## config.mk

```make
export PLATFORM = ihp-sg13g2
export DESIGN_NAME = mem_arbiter_flat
export DESIGN_NICKNAME = d
export VERILOG_FILES = /design/src/rtl/mem_arbiter_if.sv /design/src/rtl/mem_arbiter.sv /design/src/flat_wrapper.sv
export SDC_FILE = /design/constraint.sdc
export NUM_CORES = 1
export LEC_CHECK = 0
export ABC_AREA = 1
export BUFFER_PORTS_ARGS = -buffer_cell sg13g2_buf_4
export CAP_MARGIN = 20
export CORE_ASPECT_RATIO = 2
export CORE_MARGIN = 24
export CORE_UTILIZATION = 54
export CTS_CLUSTER_DIAMETER = 100
export DETAILED_ROUTE_END_ITERATION = 8
export GPL_TIMING_DRIVEN = 0
export PLACE_DENSITY_LB_ADDON = 0.3
export SLEW_MARGIN = 20
export SYNTH_ARGS = -nofsm -noshare
export SYNTH_HDL_FRONTEND = slang
export SYNTH_SLANG_ARGS = --single-unit
```

## constraint.sdc

```tcl
create_clock -name clk -period 7.6 [get_ports clk]
set_clock_uncertainty 0.2 [all_clocks]
set_input_delay 1.52 -clock clk [delete_from_list [all_inputs] [get_ports clk]]
set_output_delay 1.52 -clock clk [all_outputs]
set_load 0.01 [all_outputs]
```

## src/rtl/mem_arbiter_if.sv

```systemverilog
// Bundle of the instruction-fetch, data and SRAM signals around mem_arbiter.
// The slave modport is the arbiter's view; master is the CPU/SRAM side.
interface mem_arbiter_if;
  logic        if_req;
  logic [31:0] if_addr;
  logic [31:0] if_rdata;
  logic        if_done;
  logic        dm_req;
  logic [3:0]  dm_we;
  logic [31:0] dm_addr;
  logic [31:0] dm_wdata;
  logic [31:0] dm_rdata;
  logic        dm_done;
  logic        mem_read;
  logic [3:0]  mem_write;
  logic [31:0] mem_addr;
  logic [31:0] mem_din;
  logic [31:0] mem_dout;
  logic        cpu_stall;

  modport slave (
    input  if_req, if_addr, dm_req, dm_we, dm_addr, dm_wdata, mem_dout,
    output if_rdata, if_done, dm_rdata, dm_done,
    output mem_read, mem_write, mem_addr, mem_din, cpu_stall
  );

  modport master (
    output if_req, if_addr, dm_req, dm_we, dm_addr, dm_wdata, mem_dout,
    input  if_rdata, if_done, dm_rdata, dm_done,
    input  mem_read, mem_write, mem_addr, mem_din, cpu_stall
  );
endinterface

```

## src/rtl/mem_arbiter.sv

```systemverilog
// Serializes IF and DM accesses onto one single-port SRAM with alternating
// priority on conflicts. Handshake: level req, held until a one-cycle done.
module mem_arbiter (
  input  logic          clk,
  input  logic          rst,
  mem_arbiter_if.slave  bus,
  output logic [1:0]    state_o
);
  localparam logic [1:0] IDLE  = 2'd0;
  localparam logic [1:0] ISSUE = 2'd1;
  localparam logic [1:0] RESP  = 2'd2;

  logic [1:0]  state_q, state_d;
  logic        grant_q, grant_d;
  logic        last_grant_q, last_grant_d;
  logic [31:0] addr_q, addr_d;
  logic [3:0]  we_q, we_d;
  logic [31:0] din_q, din_d;
  logic [31:0] if_rdata_q, if_rdata_d;
  logic [31:0] dm_rdata_q, dm_rdata_d;
  logic        if_done_q, if_done_d;
  logic        dm_done_q, dm_done_d;
  logic        if_elig, dm_elig, pick_dm;

  // A side being acknowledged this cycle is not yet eligible again.
  assign if_elig = bus.if_req & ~if_done_q;
  assign dm_elig = bus.dm_req & ~dm_done_q;
  assign pick_dm = (if_elig & dm_elig) ? ~last_grant_q : dm_elig;

  always_comb begin
    state_d      = state_q;
    grant_d      = grant_q;
    last_grant_d = last_grant_q;
    addr_d       = addr_q;
    we_d         = we_q;
    din_d        = din_q;
    if_rdata_d   = if_rdata_q;
    dm_rdata_d   = dm_rdata_q;
    if_done_d    = 1'b0;
    dm_done_d    = 1'b0;
    case (state_q)
      IDLE: begin
        if (if_elig | dm_elig) begin
          grant_d      = pick_dm;
          last_grant_d = pick_dm;
          state_d      = ISSUE;
          if (pick_dm) begin
            addr_d = bus.dm_addr;
            we_d   = bus.dm_we;
            din_d  = bus.dm_wdata;
          end else begin
            addr_d = bus.if_addr;
            we_d   = 4'b0000;
          end
        end
      end
      ISSUE: begin
        if (we_q != 4'b0000) begin
          state_d   = IDLE;
          dm_done_d = 1'b1;
        end else begin
          state_d = RESP;
        end
      end
      RESP: begin
        state_d = IDLE;
        if (grant_q) begin
          dm_rdata_d = bus.mem_dout;
          dm_done_d  = 1'b1;
        end else begin
          if_rdata_d = bus.mem_dout;
          if_done_d  = 1'b1;
        end
      end
      default: state_d = IDLE;
    endcase
  end

  always_ff @(posedge clk or posedge rst) begin
    if (rst) begin
      state_q      <= IDLE;
      grant_q      <= 1'b0;
      last_grant_q <= 1'b0;
      addr_q       <= 32'd0;
      we_q         <= 4'd0;
      din_q        <= 32'd0;
      if_rdata_q   <= 32'd0;
      dm_rdata_q   <= 32'd0;
      if_done_q    <= 1'b0;
      dm_done_q    <= 1'b0;
    end else begin
      state_q      <= state_d;
      grant_q      <= grant_d;
      last_grant_q <= last_grant_d;
      addr_q       <= addr_d;
      we_q         <= we_d;
      din_q        <= din_d;
      if_rdata_q   <= if_rdata_d;
      dm_rdata_q   <= dm_rdata_d;
      if_done_q    <= if_done_d;
      dm_done_q    <= dm_done_d;
    end
  end

  assign bus.mem_read  = (state_q == ISSUE) && (we_q == 4'b0000);
  assign bus.mem_write = (state_q == ISSUE) ? we_q : 4'b0000;
  assign bus.mem_addr  = addr_q;
  assign bus.mem_din   = din_q;
  assign bus.if_rdata  = if_rdata_q;
  assign bus.dm_rdata  = dm_rdata_q;
  assign bus.if_done   = if_done_q;
  assign bus.dm_done   = dm_done_q;
  assign bus.cpu_stall = (bus.if_req & ~if_done_q) | (bus.dm_req & ~dm_done_q);
  assign state_o       = state_q;
endmodule

```

## src/flat_wrapper.sv

```systemverilog
// flat-port wrapper written by rule: the top's interface ports become plain ports
module mem_arbiter_flat 
  (clk, rst, state_o, bus_if_req, bus_if_addr, bus_dm_req, bus_dm_we, bus_dm_addr, bus_dm_wdata, bus_mem_dout, bus_if_rdata, bus_if_done, bus_dm_rdata, bus_dm_done, bus_mem_read, bus_mem_write, bus_mem_addr, bus_mem_din, bus_cpu_stall);
  mem_arbiter_if bus_i ();
  input  logic clk;
  input  logic rst;
  output logic [1:0] state_o;
  input wire logic [$bits(bus_i.if_req)-1:0] bus_if_req;
  input wire logic [$bits(bus_i.if_addr)-1:0] bus_if_addr;
  input wire logic [$bits(bus_i.dm_req)-1:0] bus_dm_req;
  input wire logic [$bits(bus_i.dm_we)-1:0] bus_dm_we;
  input wire logic [$bits(bus_i.dm_addr)-1:0] bus_dm_addr;
  input wire logic [$bits(bus_i.dm_wdata)-1:0] bus_dm_wdata;
  input wire logic [$bits(bus_i.mem_dout)-1:0] bus_mem_dout;
  output wire logic [$bits(bus_i.if_rdata)-1:0] bus_if_rdata;
  output wire logic [$bits(bus_i.if_done)-1:0] bus_if_done;
  output wire logic [$bits(bus_i.dm_rdata)-1:0] bus_dm_rdata;
  output wire logic [$bits(bus_i.dm_done)-1:0] bus_dm_done;
  output wire logic [$bits(bus_i.mem_read)-1:0] bus_mem_read;
  output wire logic [$bits(bus_i.mem_write)-1:0] bus_mem_write;
  output wire logic [$bits(bus_i.mem_addr)-1:0] bus_mem_addr;
  output wire logic [$bits(bus_i.mem_din)-1:0] bus_mem_din;
  output wire logic [$bits(bus_i.cpu_stall)-1:0] bus_cpu_stall;
  assign bus_i.if_req = bus_if_req;
  assign bus_i.if_addr = bus_if_addr;
  assign bus_i.dm_req = bus_dm_req;
  assign bus_i.dm_we = bus_dm_we;
  assign bus_i.dm_addr = bus_dm_addr;
  assign bus_i.dm_wdata = bus_dm_wdata;
  assign bus_i.mem_dout = bus_mem_dout;
  assign bus_if_rdata = bus_i.if_rdata;
  assign bus_if_done = bus_i.if_done;
  assign bus_dm_rdata = bus_i.dm_rdata;
  assign bus_dm_done = bus_i.dm_done;
  assign bus_mem_read = bus_i.mem_read;
  assign bus_mem_write = bus_i.mem_write;
  assign bus_mem_addr = bus_i.mem_addr;
  assign bus_mem_din = bus_i.mem_din;
  assign bus_cpu_stall = bus_i.cpu_stall;
  mem_arbiter u_core (.clk(clk), .rst(rst), .bus(bus_i), .state_o(state_o));
endmodule
```

; After elaboration in Yosys (flattened, before gate mapping)
; Cells that the tools add are included.
[classes]
eq_ne = 3
n_mux = 12
n_bitwise = 7
n_reduce_logical = 8
[ops]
columns = operator, n
row1 = $mux 32, 1
row2 = $mux 4, 2
row3 = $reduce_and 2->1, 3
row4 = $mux 1, 5
row5 = $logic_not 4->1, 1
row6 = $mux 2, 2
row7 = $pmux 2 s2, 1
row8 = $reduce_bool 4->1, 1
row9 = $and 1x1->1, 3
row10 = $not 1->1, 3
row11 = $reduce_and 3->1, 1
row12 = $eq 2x1->1 const B, 1
row13 = $eq 2x2->1 const B, 1
row14 = $logic_not 2->1, 1
row15 = $ne 2x1->1 const B, 1
row16 = $pmux 1 s2, 1
row17 = $logic_and 1x1->1, 1
row18 = $or 1x1->1, 1
[totals]
reg_bits = 137
output_inout_bits = 138

; Logic depth before layout (Yosys ltp)
; Gate-level depths: netlist of the first run.
[logic_depth]
ltp_word = 5
ltp_mapped = 10
depth_no_buf = 7

; Worst setup path after synthesis of the first run
; No wires, ideal clock.
[synth_path]
path_kind = input-to-output
startpoint = input bus_if_req
endpoint = output bus_cpu_stall
arrival_time_ps = 1634
required_time_ps = 5880
slack_ps = 4246
stages = 2
path_buffers = 0
cell_sequence = nand2_1 nand2_1
[synth_via]
elab_chain_len = 2
[synth_lines]
columns = element, line_no
row1 = "start, declared", flat_wrapper.sv:8  ; input wire logic [$bits(bus_i.if_req)-1:0] bus_if_req;
row2 = $and 1x1->1, mem_arbiter.sv:113  ; assign bus.cpu_stall = (bus.if_req & ~if_done_q) | (bus.dm_req & ~dm_done_q);
row3 = $or 1x1->1, mem_arbiter.sv:113
row4 = "end, declared", flat_wrapper.sv:23  ; output wire logic [$bits(bus_i.cpu_stall)-1:0] bus_cpu_stall;
; No other way between the ends.

; Final worst setup path of the first run
; Ends and elaborated chain as after synthesis.

==> flow_metrics.env, run 1 <==
export IMPL_synth_ff_type="dfrbpq_1"
export IMPL_p_per_area_nw_per_um2=208
export IMPL_ant_nets=0
export IMPL_clkPwrFrac=0.249
export IMPL_grt_pass1_wl_um=51200
export IMPL_violations="fanout limit"
export IMPL_metal3_length_um=16900
export IMPL_path_max_fanout=2
export IMPL_port_buffers=273
export IMPL_fmax_mhz=283
export IMPL_combPwrFrac=0.304
export IMPL_die_w_um=150
export IMPL_netlist_instances=701
export IMPL_reg2reg_from="u_core.bus.if_done$_DFF_PP0_"
export IMPL_ctsResizeCount=0
export IMPL_num_vias=6209
export IMPL_hold_viol_final=0
export IMPL_synth_simple_area_share=0.263
export IMPL_grt_use_total=0.125
export IMPL_min_to="u_core.bus.mem_din[7]$_DFFE_PP0P_"
export IMPL_total_power_mw=3.60
export IMPL_drv_fanout=1
export IMPL_setup_worst_path_start_class="primary input"
export IMPL_hp_class="reg -> reg"
export IMPL_period_needed_ns=3.54
export IMPL_p_leak_nw=392
export IMPL_yosysMostFrequentCell="nand2_1"
export IMPL_design_core_area_um2=20500
export IMPL_drc=0
export IMPL_avgSynthCellArea_um2=16.1
export IMPL_layout_nets=1226
export IMPL_nWellTaps=0
export IMPL_finalCritPeriodShare=0.465
export IMPL_grt_start_max_net_pins=17
export IMPL_drt_total_wl_um=35500
export IMPL_setup_viol_count_final=0
export IMPL_synth_comb_area_leader="simple AND/OR/NAND/NOR gates"
export IMPL_dp_hpwl_um=27000
export IMPL_synth_compound_area_share=0.0537
export IMPL_dr_pass1_iters=4
export IMPL_holdPathStages=2
export IMPL_wl_metal4_um=1570
export IMPL_grt_overflow=0
export IMPL_cts_reportedPaths_clkPinSlew_ns=0.02
export IMPL_tightest_slew_ns=0.278
export IMPL_synth_area_leader_cell="dfrbpq_1"
export IMPL_drive_gt1_frac=0.383
export IMPL_rows=53
export IMPL_drt_iter0_markers=394
export IMPL_htreeDepth=5
export IMPL_io_pins=274
export IMPL_arrival_ns=1.82
export IMPL_viasPerCell=5.66
export IMPL_r2r_setup_slack_ns=5.84
export IMPL_pwr_share_seq=0.446
export IMPL_seq_area_frac_synth=0.593
export IMPL_ys_types=18
export IMPL_metal2_length_um=17000
export IMPL_critPathKind="in -> out"
export IMPL_drv_cap=0
export IMPL_dieArea_um2=38000
export IMPL_gp_congestion=0.591
export IMPL_min_from="u_core.bus.mem_din[7]$_DFFE_PP0P_"
export IMPL_cts_buffers=49
export IMPL_synth_seq_cells=137
export IMPL_synthMuxAreaShare=0
export IMPL_setup_tns_ns=0
export IMPL_synth_area_top_cells="dfrbpq_1 59%, nand2_1 11%, nand3_1 8.1%"
export IMPL_p_sw_frac=0.267
export IMPL_root_buffer="buf_8"
export IMPL_clk_latency_ns=0.36
export IMPL_diodes=0
export IMPL_syn_area_um2=11300
export IMPL_antenna_found_initial=0
export IMPL_slew_headroom=0.889
export IMPL_area_delta_synth_final_pct=52.9
export IMPL_p_int_mw=2.64
export IMPL_r2r_cells=12
export IMPL_rsz0062_at_grt="false"
export IMPL_synthesis_nets=837
export IMPL_outcome="finished with violations"
export IMPL_synth_xor_area_frac=0
export IMPL_slew_viol_final=0
export IMPL_r2r_end="u_core.bus.mem_din[14]$_DFFE_PP0P_"
export IMPL_cts_post_setup_buffers_inserted=0
export IMPL_fillers=685
export IMPL_ir_drop_mv=5.77
export IMPL_grt_pass1_vias=6331
export IMPL_p_sw_mw=0.960
export IMPL_hold_buffers=0
export IMPL_cts_max_path_buffers=3
export IMPL_end_kind="primary output"
export IMPL_required_ns=5.88
export IMPL_yosys_top_cells_count="179 x nand2_1, 137 x dfrbpq_1, 101 x inv_1, 101 x nand3_1, 66 x o21ai_1"
export IMPL_ys_warn_count=1
export IMPL_die_h_um=253
export IMPL_synth_top_area_frac=0.593
export IMPL_cts_sinks=137
export IMPL_routedWlPerCell_um=32.3
export IMPL_start_util=0.552
export IMPL_cts_tree="done"
cell type report:
| type | instances | area, µm² | share of cell area |
|---|---|---|---|
| flip-flops and latches | 137 | 6710 | 0.388 |
| repair buffers | 338 | 4430 | 0.256 |
| multi-input cells | 418 | 3580 | 0.207 |
| clock buffers | 49 | 1500 | 0.0869 |
| inverters | 103 | 575 | 0.0332 |
| plain buffers | 43 | 450 | 0.0260 |
| clock inverters | 9 | 49.0 | 0.00283 |
logic make-up after synthesis:
group,Yosys count
buffers and inverters,146
DFF,137
and+or+nand+nor,351
AOI/OAI and AO/OA,67
worst max path at each step:
stage / start / end / slack (ns)
2_1_floorplan: rst / u_core.bus.dm_done$_DFF_PP0_ / 3.33
3_3_place_gp: rst / u_core.bus.mem_din[16]$_DFFE_PP0P_ / 2.41
3_5_place_dp: bus_if_req / bus_cpu_stall / 4.07
4_1_cts: bus_if_req / bus_cpu_stall / 4.07
5_1_grt: bus_if_req / bus_cpu_stall / 4.03
6_report: bus_if_req / bus_cpu_stall / 4.06
power by group through the flow:
| stage | Combinational, mW | Clock [mW] | Sequential [mW] |
|---|---|---|---|
| after floorplan | 0.381 | 0 | 1.64 |
| after CTS | 1.10 | 0.895 | 1.61 |
| final | 1.10 | 0.897 | 1.61 |
| after detailed placement | 1.08 | 0 | 1.60 |
| after global placement | 1.01 | 0 | 1.60 |
| after global routing | 1.19 | 0.933 | 1.63 |
routing by layer:
| layer | share of wire | vias up | track usage |
|---|---|---|---|
| Metal5 | 0.00042 | - | 0 |
| Metal3 | 0.48 | 242 | 0.204 |
| Metal2 | 0.48 | 2878 | 0.301 |
| Metal1 | - | 3087 | - |
| Metal4 | 0.044 | 2 | 0.00503 |
placed cells by master (no fill, tap or decap), drive strengths merged:
| cell type | n |
|---|---|
| buf | 430 |
| inv | 112 |
| o21ai | 66 |
| nor4 | 1 |
| nor2 | 1 |
| nand3 | 101 |
| nand2b | 2 |
| nor2b | 7 |
| a21oi | 1 |
| dfrbpq | 137 |
| nand2 | 239 |
worst max-delay path: stages:
cell and delay, ns:
buf_4 0.07, nand2_1 0.07, nand2_1 0.06, buf_4 0.10
metrics by stage:
| step | area, µm² | util | hold WS (ns) | worst slack [ns] | instances |
|---|---|---|---|---|---|
| floorplan | 11300 | - | 0.0784 | 3.33 | 701 |
| detailed placement | 15800 | 0.769 | 0.0825 | 4.07 | 1039 |
| CTS | 17300 | 0.845 | 0.0899 | 4.07 | 1097 |
| global placement | 15300 | 0.746 | 0.0790 | 2.41 | 974 |
| global route | 17300 | 0.845 | 0.103 | 4.03 | 1097 |
| finish | 17300 | 0.845 | 0.0855 | 4.06 | 1097 |
sequential cells by signal, summed over array words and instances, names as in the netlist:
name and flops:
u_core.bus.mem_din 32, u_core.state_o 2, u_core.we_q 4, u_core.bus.if_rdata 32
u_core.bus.dm_rdata 32, u_core.grant_q 1, u_core.bus.mem_addr 32, u_core.bus.dm_done 1
u_core.bus.if_done 1
(Power assumes the default switching activity.)
==> run 2: changes to the inputs <==
- CORE_UTILIZATION: 54 -> 50
- clock period: 7.6 -> 3.3 ns (I/O delays scaled with it)
==> run 2 against run 1 <==
Net effect: the run still ends with fanout limit unresolved; count of clock-buffer cells in the layout is the same; core utilization shrank 6.0 points; via count shrank 3.1%; total power grew 130%; cell count is essentially flat; die area grew 5.9%; critical path depth shrank 1; first-iteration DRC count shrank 20%; combinational power grew 130%; setup slack lost 2.7 ns; final area is essentially flat; routed wire length shrank 5.0%; critical endpoint is now bus_mem_read; largest cell class unchanged.
==> flow_metrics.env, run 2 (synthesis results as in run 1) <==
export IMPL_outcome="finished with violations"
export IMPL_violations="fanout limit"
export IMPL_drv_fanout=1
export IMPL_grt_use_total=0.114
export IMPL_ir_drop_mv=5.41
export IMPL_total_power_mw=8.22
export IMPL_setup_viol_count_final=0
export IMPL_drt_total_wl_um=33700
export IMPL_path_max_fanout=3
export IMPL_layout_common_cells="276 x buf_4, 179 x nand2_1, 137 x dfrbpq_1"
export IMPL_ctsResizeCount=0
export IMPL_end_kind="primary output"
export IMPL_dp_hpwl_um=26700
export IMPL_rsz0062_at_grt="false"
export IMPL_setup_worst_path_start_class="register"
export IMPL_critPathKind="reg -> out"
export IMPL_cts_max_path_buffers=3
export IMPL_design_core_area_um2=22100
export IMPL_drc=0
export IMPL_io_pins=274
export IMPL_stdcell_area_um2=17300
export IMPL_drt_iter0_markers=315
export IMPL_nWellTaps=0
export IMPL_ant_nets=0
export IMPL_die_h_um=261
export IMPL_hp_class="reg -> reg"
export IMPL_dieArea_um2=40300
export IMPL_cts_sinks=137
export IMPL_die_w_um=154
export IMPL_grt_start_max_net_pins=17
export IMPL_place_area_um2=15700
export IMPL_slew_viol_final=0
export IMPL_cts_reportedPaths_clkPinSlew_ns=0.02
export IMPL_antenna_found_initial=0
export IMPL_arrival_ns=1.07
export IMPL_drive_gt1_frac=0.384
export IMPL_max_stage_delay_ns=0.24
export IMPL_clk_latency_ns=0.37
export IMPL_num_vias=6014
export IMPL_layout_nets=1225
export IMPL_slowest_stage="nor4_1"
export IMPL_routedWlPerCell_um=30.7
export IMPL_gp_congestion=0.627
export IMPL_start_util=0.513
export IMPL_cts_tree="done"
export IMPL_slew_headroom=0.890
export IMPL_area_delta_synth_final_pct=52.9
export IMPL_cts_post_setup_buffers_inserted=0
export IMPL_path_cells="nor4_1 > nor2b_1 > buf_4"
export IMPL_period_needed_ns=1.93
export IMPL_fmax_mhz=519
export IMPL_grt_pass1_wl_um=48900
export IMPL_finalCritPeriodShare=0.584
export IMPL_holdWs_ns=0.0850
export IMPL_grt_overflow=0
export IMPL_layout_commonest_cell="buf_4"
export IMPL_root_buffer="buf_8"
export IMPL_p_leak_nw=474
export IMPL_htreeDepth=5
export IMPL_rows=55
export IMPL_hold_buffers=0
export IMPL_grt_pass1_vias=6183
export IMPL_diodes=0
export IMPL_setup_tns_ns=0
export IMPL_dr_pass1_iters=5
export IMPL_viasPerCell=5.49
export IMPL_cts_buffers=49
export IMPL_required_ns=2.44
export IMPL_drv_cap=0
export IMPL_hold_viol_final=0
export IMPL_p_per_area_nw_per_um2=475
export IMPL_tightest_slew_ns=0.276
export IMPL_port_buffers=273
-- run 2: cell types whose count changed in the layout (fill, tap and decap cells not counted) --
cell   delta
buf_1     -1
inv_1     -1
inv_2     +1
-- run 2: metal layers --
metal | vias to the layer above | routed length [µm] | GRT usage
Metal2 | 2782 | 16500 | 0.277
Metal1 | 3086 | - | -
Metal3 | 146 | 16300 | 0.186
Metal5 | - | 0 | 0
Metal4 | 0 | 921 | 0
-- run 2: critical path: cells and delay by family (launching register included) --
kind / cells / cell delay, ns
buf+inv: 1 / 0.12
flops: 1 / 0.19
simple gates: 2 / 0.40
-- run 2: final cells by class --
| cell class | count | area, µm² |
|---|---|---|
| Fill cell | 893 | 4760 |
| Sequential cell | 137 | 6710 |
| Clock inverter | 9 | 49.0 |
| Multi-Input combinational cell | 418 | 3580 |
| Clock buffer | 49 | 1500 |
| Buffer | 43 | 450 |
| Timing Repair Buffer | 337 | 4430 |
| Inverter | 103 | 577 |
-- run 2: final timing paths --
check,startpoint,to,slack [ns],cells after the start
hold reg to reg,u_core.bus.mem_din[7]$_DFFE_PP0P_,u_core.bus.mem_din[7]$_DFFE_PP0P_,0.09,2
max in group asynchronous,rst,u_core.bus.if_rdata[11]$_DFFE_PP0P_,1.68,6
setup reg to reg,u_core.bus.if_done$_DFF_PP0_,u_core.bus.mem_din[15]$_DFFE_PP0P_,1.57,12
min in group asynchronous,rst,u_core.bus.mem_din[8]$_DFFE_PP0P_,0.56,3
hold / removal,u_core.bus.mem_din[7]$_DFFE_PP0P_,u_core.bus.mem_din[7]$_DFFE_PP0P_,0.09,2
setup / recovery,u_core.we_q[0]$_DFFE_PP0P_,bus_mem_read,1.37,3
-- run 2: stage by stage --
stage | setup WS (ns) | util | cells
after global placement | 0.477 | 0.693 | 974
final | 1.37 | 0.784 | 1096
after detailed placement | 1.04 | 0.714 | 1038
after global routing | 1.30 | 0.784 | 1096
after floorplan | 1.04 | - | 701
after CTS | 1.37 | 0.784 | 1096
-- run 2: where the power goes --
part	internal (mW)	switching [mW]	total, mW
Combinational	1.27	1.21	2.48
Sequential	3.37	0.309	3.68
Clock	1.44	0.622	2.07
==> run 3: changes to the inputs <==
- clock period: 3.3 -> 1.9 ns (I/O delays scaled with it)
==> run 3 against run 2 <==
Net effect: the flow still finishes with violations (fanout limit); combinational power up 81%; register-to-register slack worse by 1.4 ns; flip-flop and latch count unchanged; worst hold slack lost 0.072 ns; setup slack got worse by 1.2 ns; critical path type is now reg -> reg; highest routed layer is now Metal5.
==> flow_metrics.env, run 3 (synthesis results as in run 1) <==
export IMPL_outcome="finished with violations"
export IMPL_utilization=0.822
export IMPL_pre_cts_ws_ns=-0.0675
export IMPL_finalCritPeriodShare=0.924
export IMPL_grt_start_max_net_pins=17
export IMPL_hp_class="in -> reg"
export IMPL_cts_buffers=49
export IMPL_cts_sinks=137
export IMPL_grt_use_total=0.127
export IMPL_combPwrFrac=0.309
export IMPL_drive_gt1_frac=0.368
export IMPL_layout_common_cells="276 x buf_4, 179 x nand2_1, 137 x dfrbpq_1"
export IMPL_dp_cells=1038
export IMPL_drc=0
export IMPL_fmax_mhz=569
export IMPL_total_power_mw=14.6
export IMPL_grt_pass1_vias=6692
export IMPL_p_sw_frac=0.272
export IMPL_ant_nets=0
export IMPL_drv_fanout=1
export IMPL_ir_drop_mv=8.69
export IMPL_clkPwrFrac=0.249
export IMPL_dr_pass1_iters=5
export IMPL_dieArea_um2=40300
export IMPL_routedWlPerCell_um=33.4
export IMPL_setup_worst_path_start_class="register"
export IMPL_tightest_slew_ns=0.271
export IMPL_die_w_um=154
export IMPL_htreeDepth=5
export IMPL_io_pins=274
export IMPL_diodes=0
export IMPL_required_ns=1.95
export IMPL_place_area_um2=15700
export IMPL_p_per_area_nw_per_um2=804
export IMPL_critPathKind="reg -> reg"
export IMPL_cts_reportedPaths_clkPinSlew_ns=0.03
export IMPL_rsz0062_at_grt="false"
export IMPL_die_h_um=261
export IMPL_p_int_mw=10.6
export IMPL_drt_total_wl_um=38300
export IMPL_stdcell_area_um2=18100
export IMPL_cts_max_path_buffers=3
export IMPL_gp_congestion=0.614
export IMPL_grt_overflow=0
export IMPL_slew_viol_final=0
export IMPL_cts_tree="done"
export IMPL_slew_headroom=0.892
export IMPL_setup_viol_count_final=0
export IMPL_period_needed_ns=1.76
export IMPL_p_sw_mw=3.96
export IMPL_end_kind="register"
export IMPL_pwr_share_seq=0.442
export IMPL_stdcell_count=1147
export IMPL_antenna_found_initial=0
export IMPL_layout_nets=1276
export IMPL_root_buffer="buf_8"
export IMPL_cts_post_setup_buffers_inserted=0
export IMPL_nWellTaps=0
export IMPL_start_util=0.513
export IMPL_num_vias=6657
export IMPL_clk_latency_ns=0.36
export IMPL_hold_viol_final=0
export IMPL_viasPerCell=5.80
export IMPL_drt_iter0_markers=548
export IMPL_port_buffers=273
export IMPL_violations="fanout limit"
export IMPL_arrival_ns=1.80
export IMPL_layout_commonest_cell="buf_4"
export IMPL_path_max_fanout=8
export IMPL_setup_slack_ns=0.144
export IMPL_area_delta_synth_final_pct=60.3
export IMPL_rows=55
export IMPL_p_leak_nw=456
export IMPL_drv_cap=0
export IMPL_dp_hpwl_um=26500
export IMPL_grt_pass1_wl_um=55300
export IMPL_design_core_area_um2=22100
-- run 3: cell count changes in the layout (fill, tap and decap cells not counted) --
cell / change
inv_2: -1
dlygate4sd3_1: +51
inv_4: +1
buf_1: -1
buf_2: +1
-- run 3: layer usage --
layer | part of all wire | track usage | wire length (µm)
Metal5 | 0.0019 | 0 | 72
Metal4 | 0.047 | 0.00501 | 1780
Metal3 | 0.46 | 0.203 | 17500
Metal2 | 0.49 | 0.312 | 18900
-- run 3: power by group through the flow --
| stage | clock (mW) | combinational [mW] | sequential [mW] |
|---|---|---|---|
| global placement | 0 | 4.07 | 6.36 |
| detailed placement | 0 | 4.29 | 6.39 |
| floorplan | 0 | 1.52 | 6.55 |
| CTS | 3.60 | 4.40 | 6.40 |
| finish | 3.63 | 4.50 | 6.45 |
| global route | 3.76 | 4.85 | 6.55 |
-- run 3: timing repair --
| action | 4_1_cts | 5_1_grt |
|---|---|---|
| hold buffers | 48 | 3 |
| endpoints found under the hold margin | 56 | 4 |
| resized for setup | 0 | 1 |
| endpoints found under the setup margin | 0 | 2 |
-- run 3: final timing paths --
| kind | start | endpoint | slack, ns | depth (start not counted) |
|---|---|---|---|---|
| min in group asynchronous | rst | u_core.bus.mem_din[7]$_DFFE_PP0P_ | 0.28 | 4 |
| max in group asynchronous | rst | u_core.state_o[1]$_DFFE_PP0P_ | 0.48 | 6 |
| max | u_core.bus.if_done$_DFF_PP0_ | u_core.bus.mem_din[13]$_DFFE_PP0P_ | 0.14 | 12 |
| min | bus_mem_dout[30] | u_core.bus.dm_rdata[30]$_DFFE_PP0P_ | 0.01 | 3 |
| min reg2reg | u_core.bus.mem_din[6]$_DFFE_PP0P_ | u_core.bus.mem_din[6]$_DFFE_PP0P_ | 0.09 | 2 |
| max reg2reg | u_core.bus.if_done$_DFF_PP0_ | u_core.bus.mem_din[13]$_DFFE_PP0P_ | 0.14 | 12 |
-- run 3: critical path, stage by stage (launching register included) --
cell	delay [ns]
dfrbpq_1	0.19
inv_1	0.05
nand3_1	0.05
buf_2	0.12
nand2_2	0.05
buf_4	0.10
inv_8	0.03
buf_1	0.18
nand2_2	0.20
buf_8	0.14
buf_1	0.20
nand2_2	0.08
nand2_2	0.05
-- run 3: layout make-up --
type                       instances  area (µm²)
multi-input combinational        418        3580
clock inverter                     9        49.0
inverter                         103         581
fill                             757        3920
clock buffer                      49        1500
timing repair buffer             388        5260
sequential                       137        6710
buffer                            43         450
-- run 3: per-stage QoR --
step / hold WS (ns) / setup TNS, ns
global placement: 0.0784 / 0
detailed placement: 0.0803 / -1.34
floorplan: 0.0784 / 0
global route: 0.000598 / 0
CTS: 0.000274 / 0
finish: 0.0134 / 0
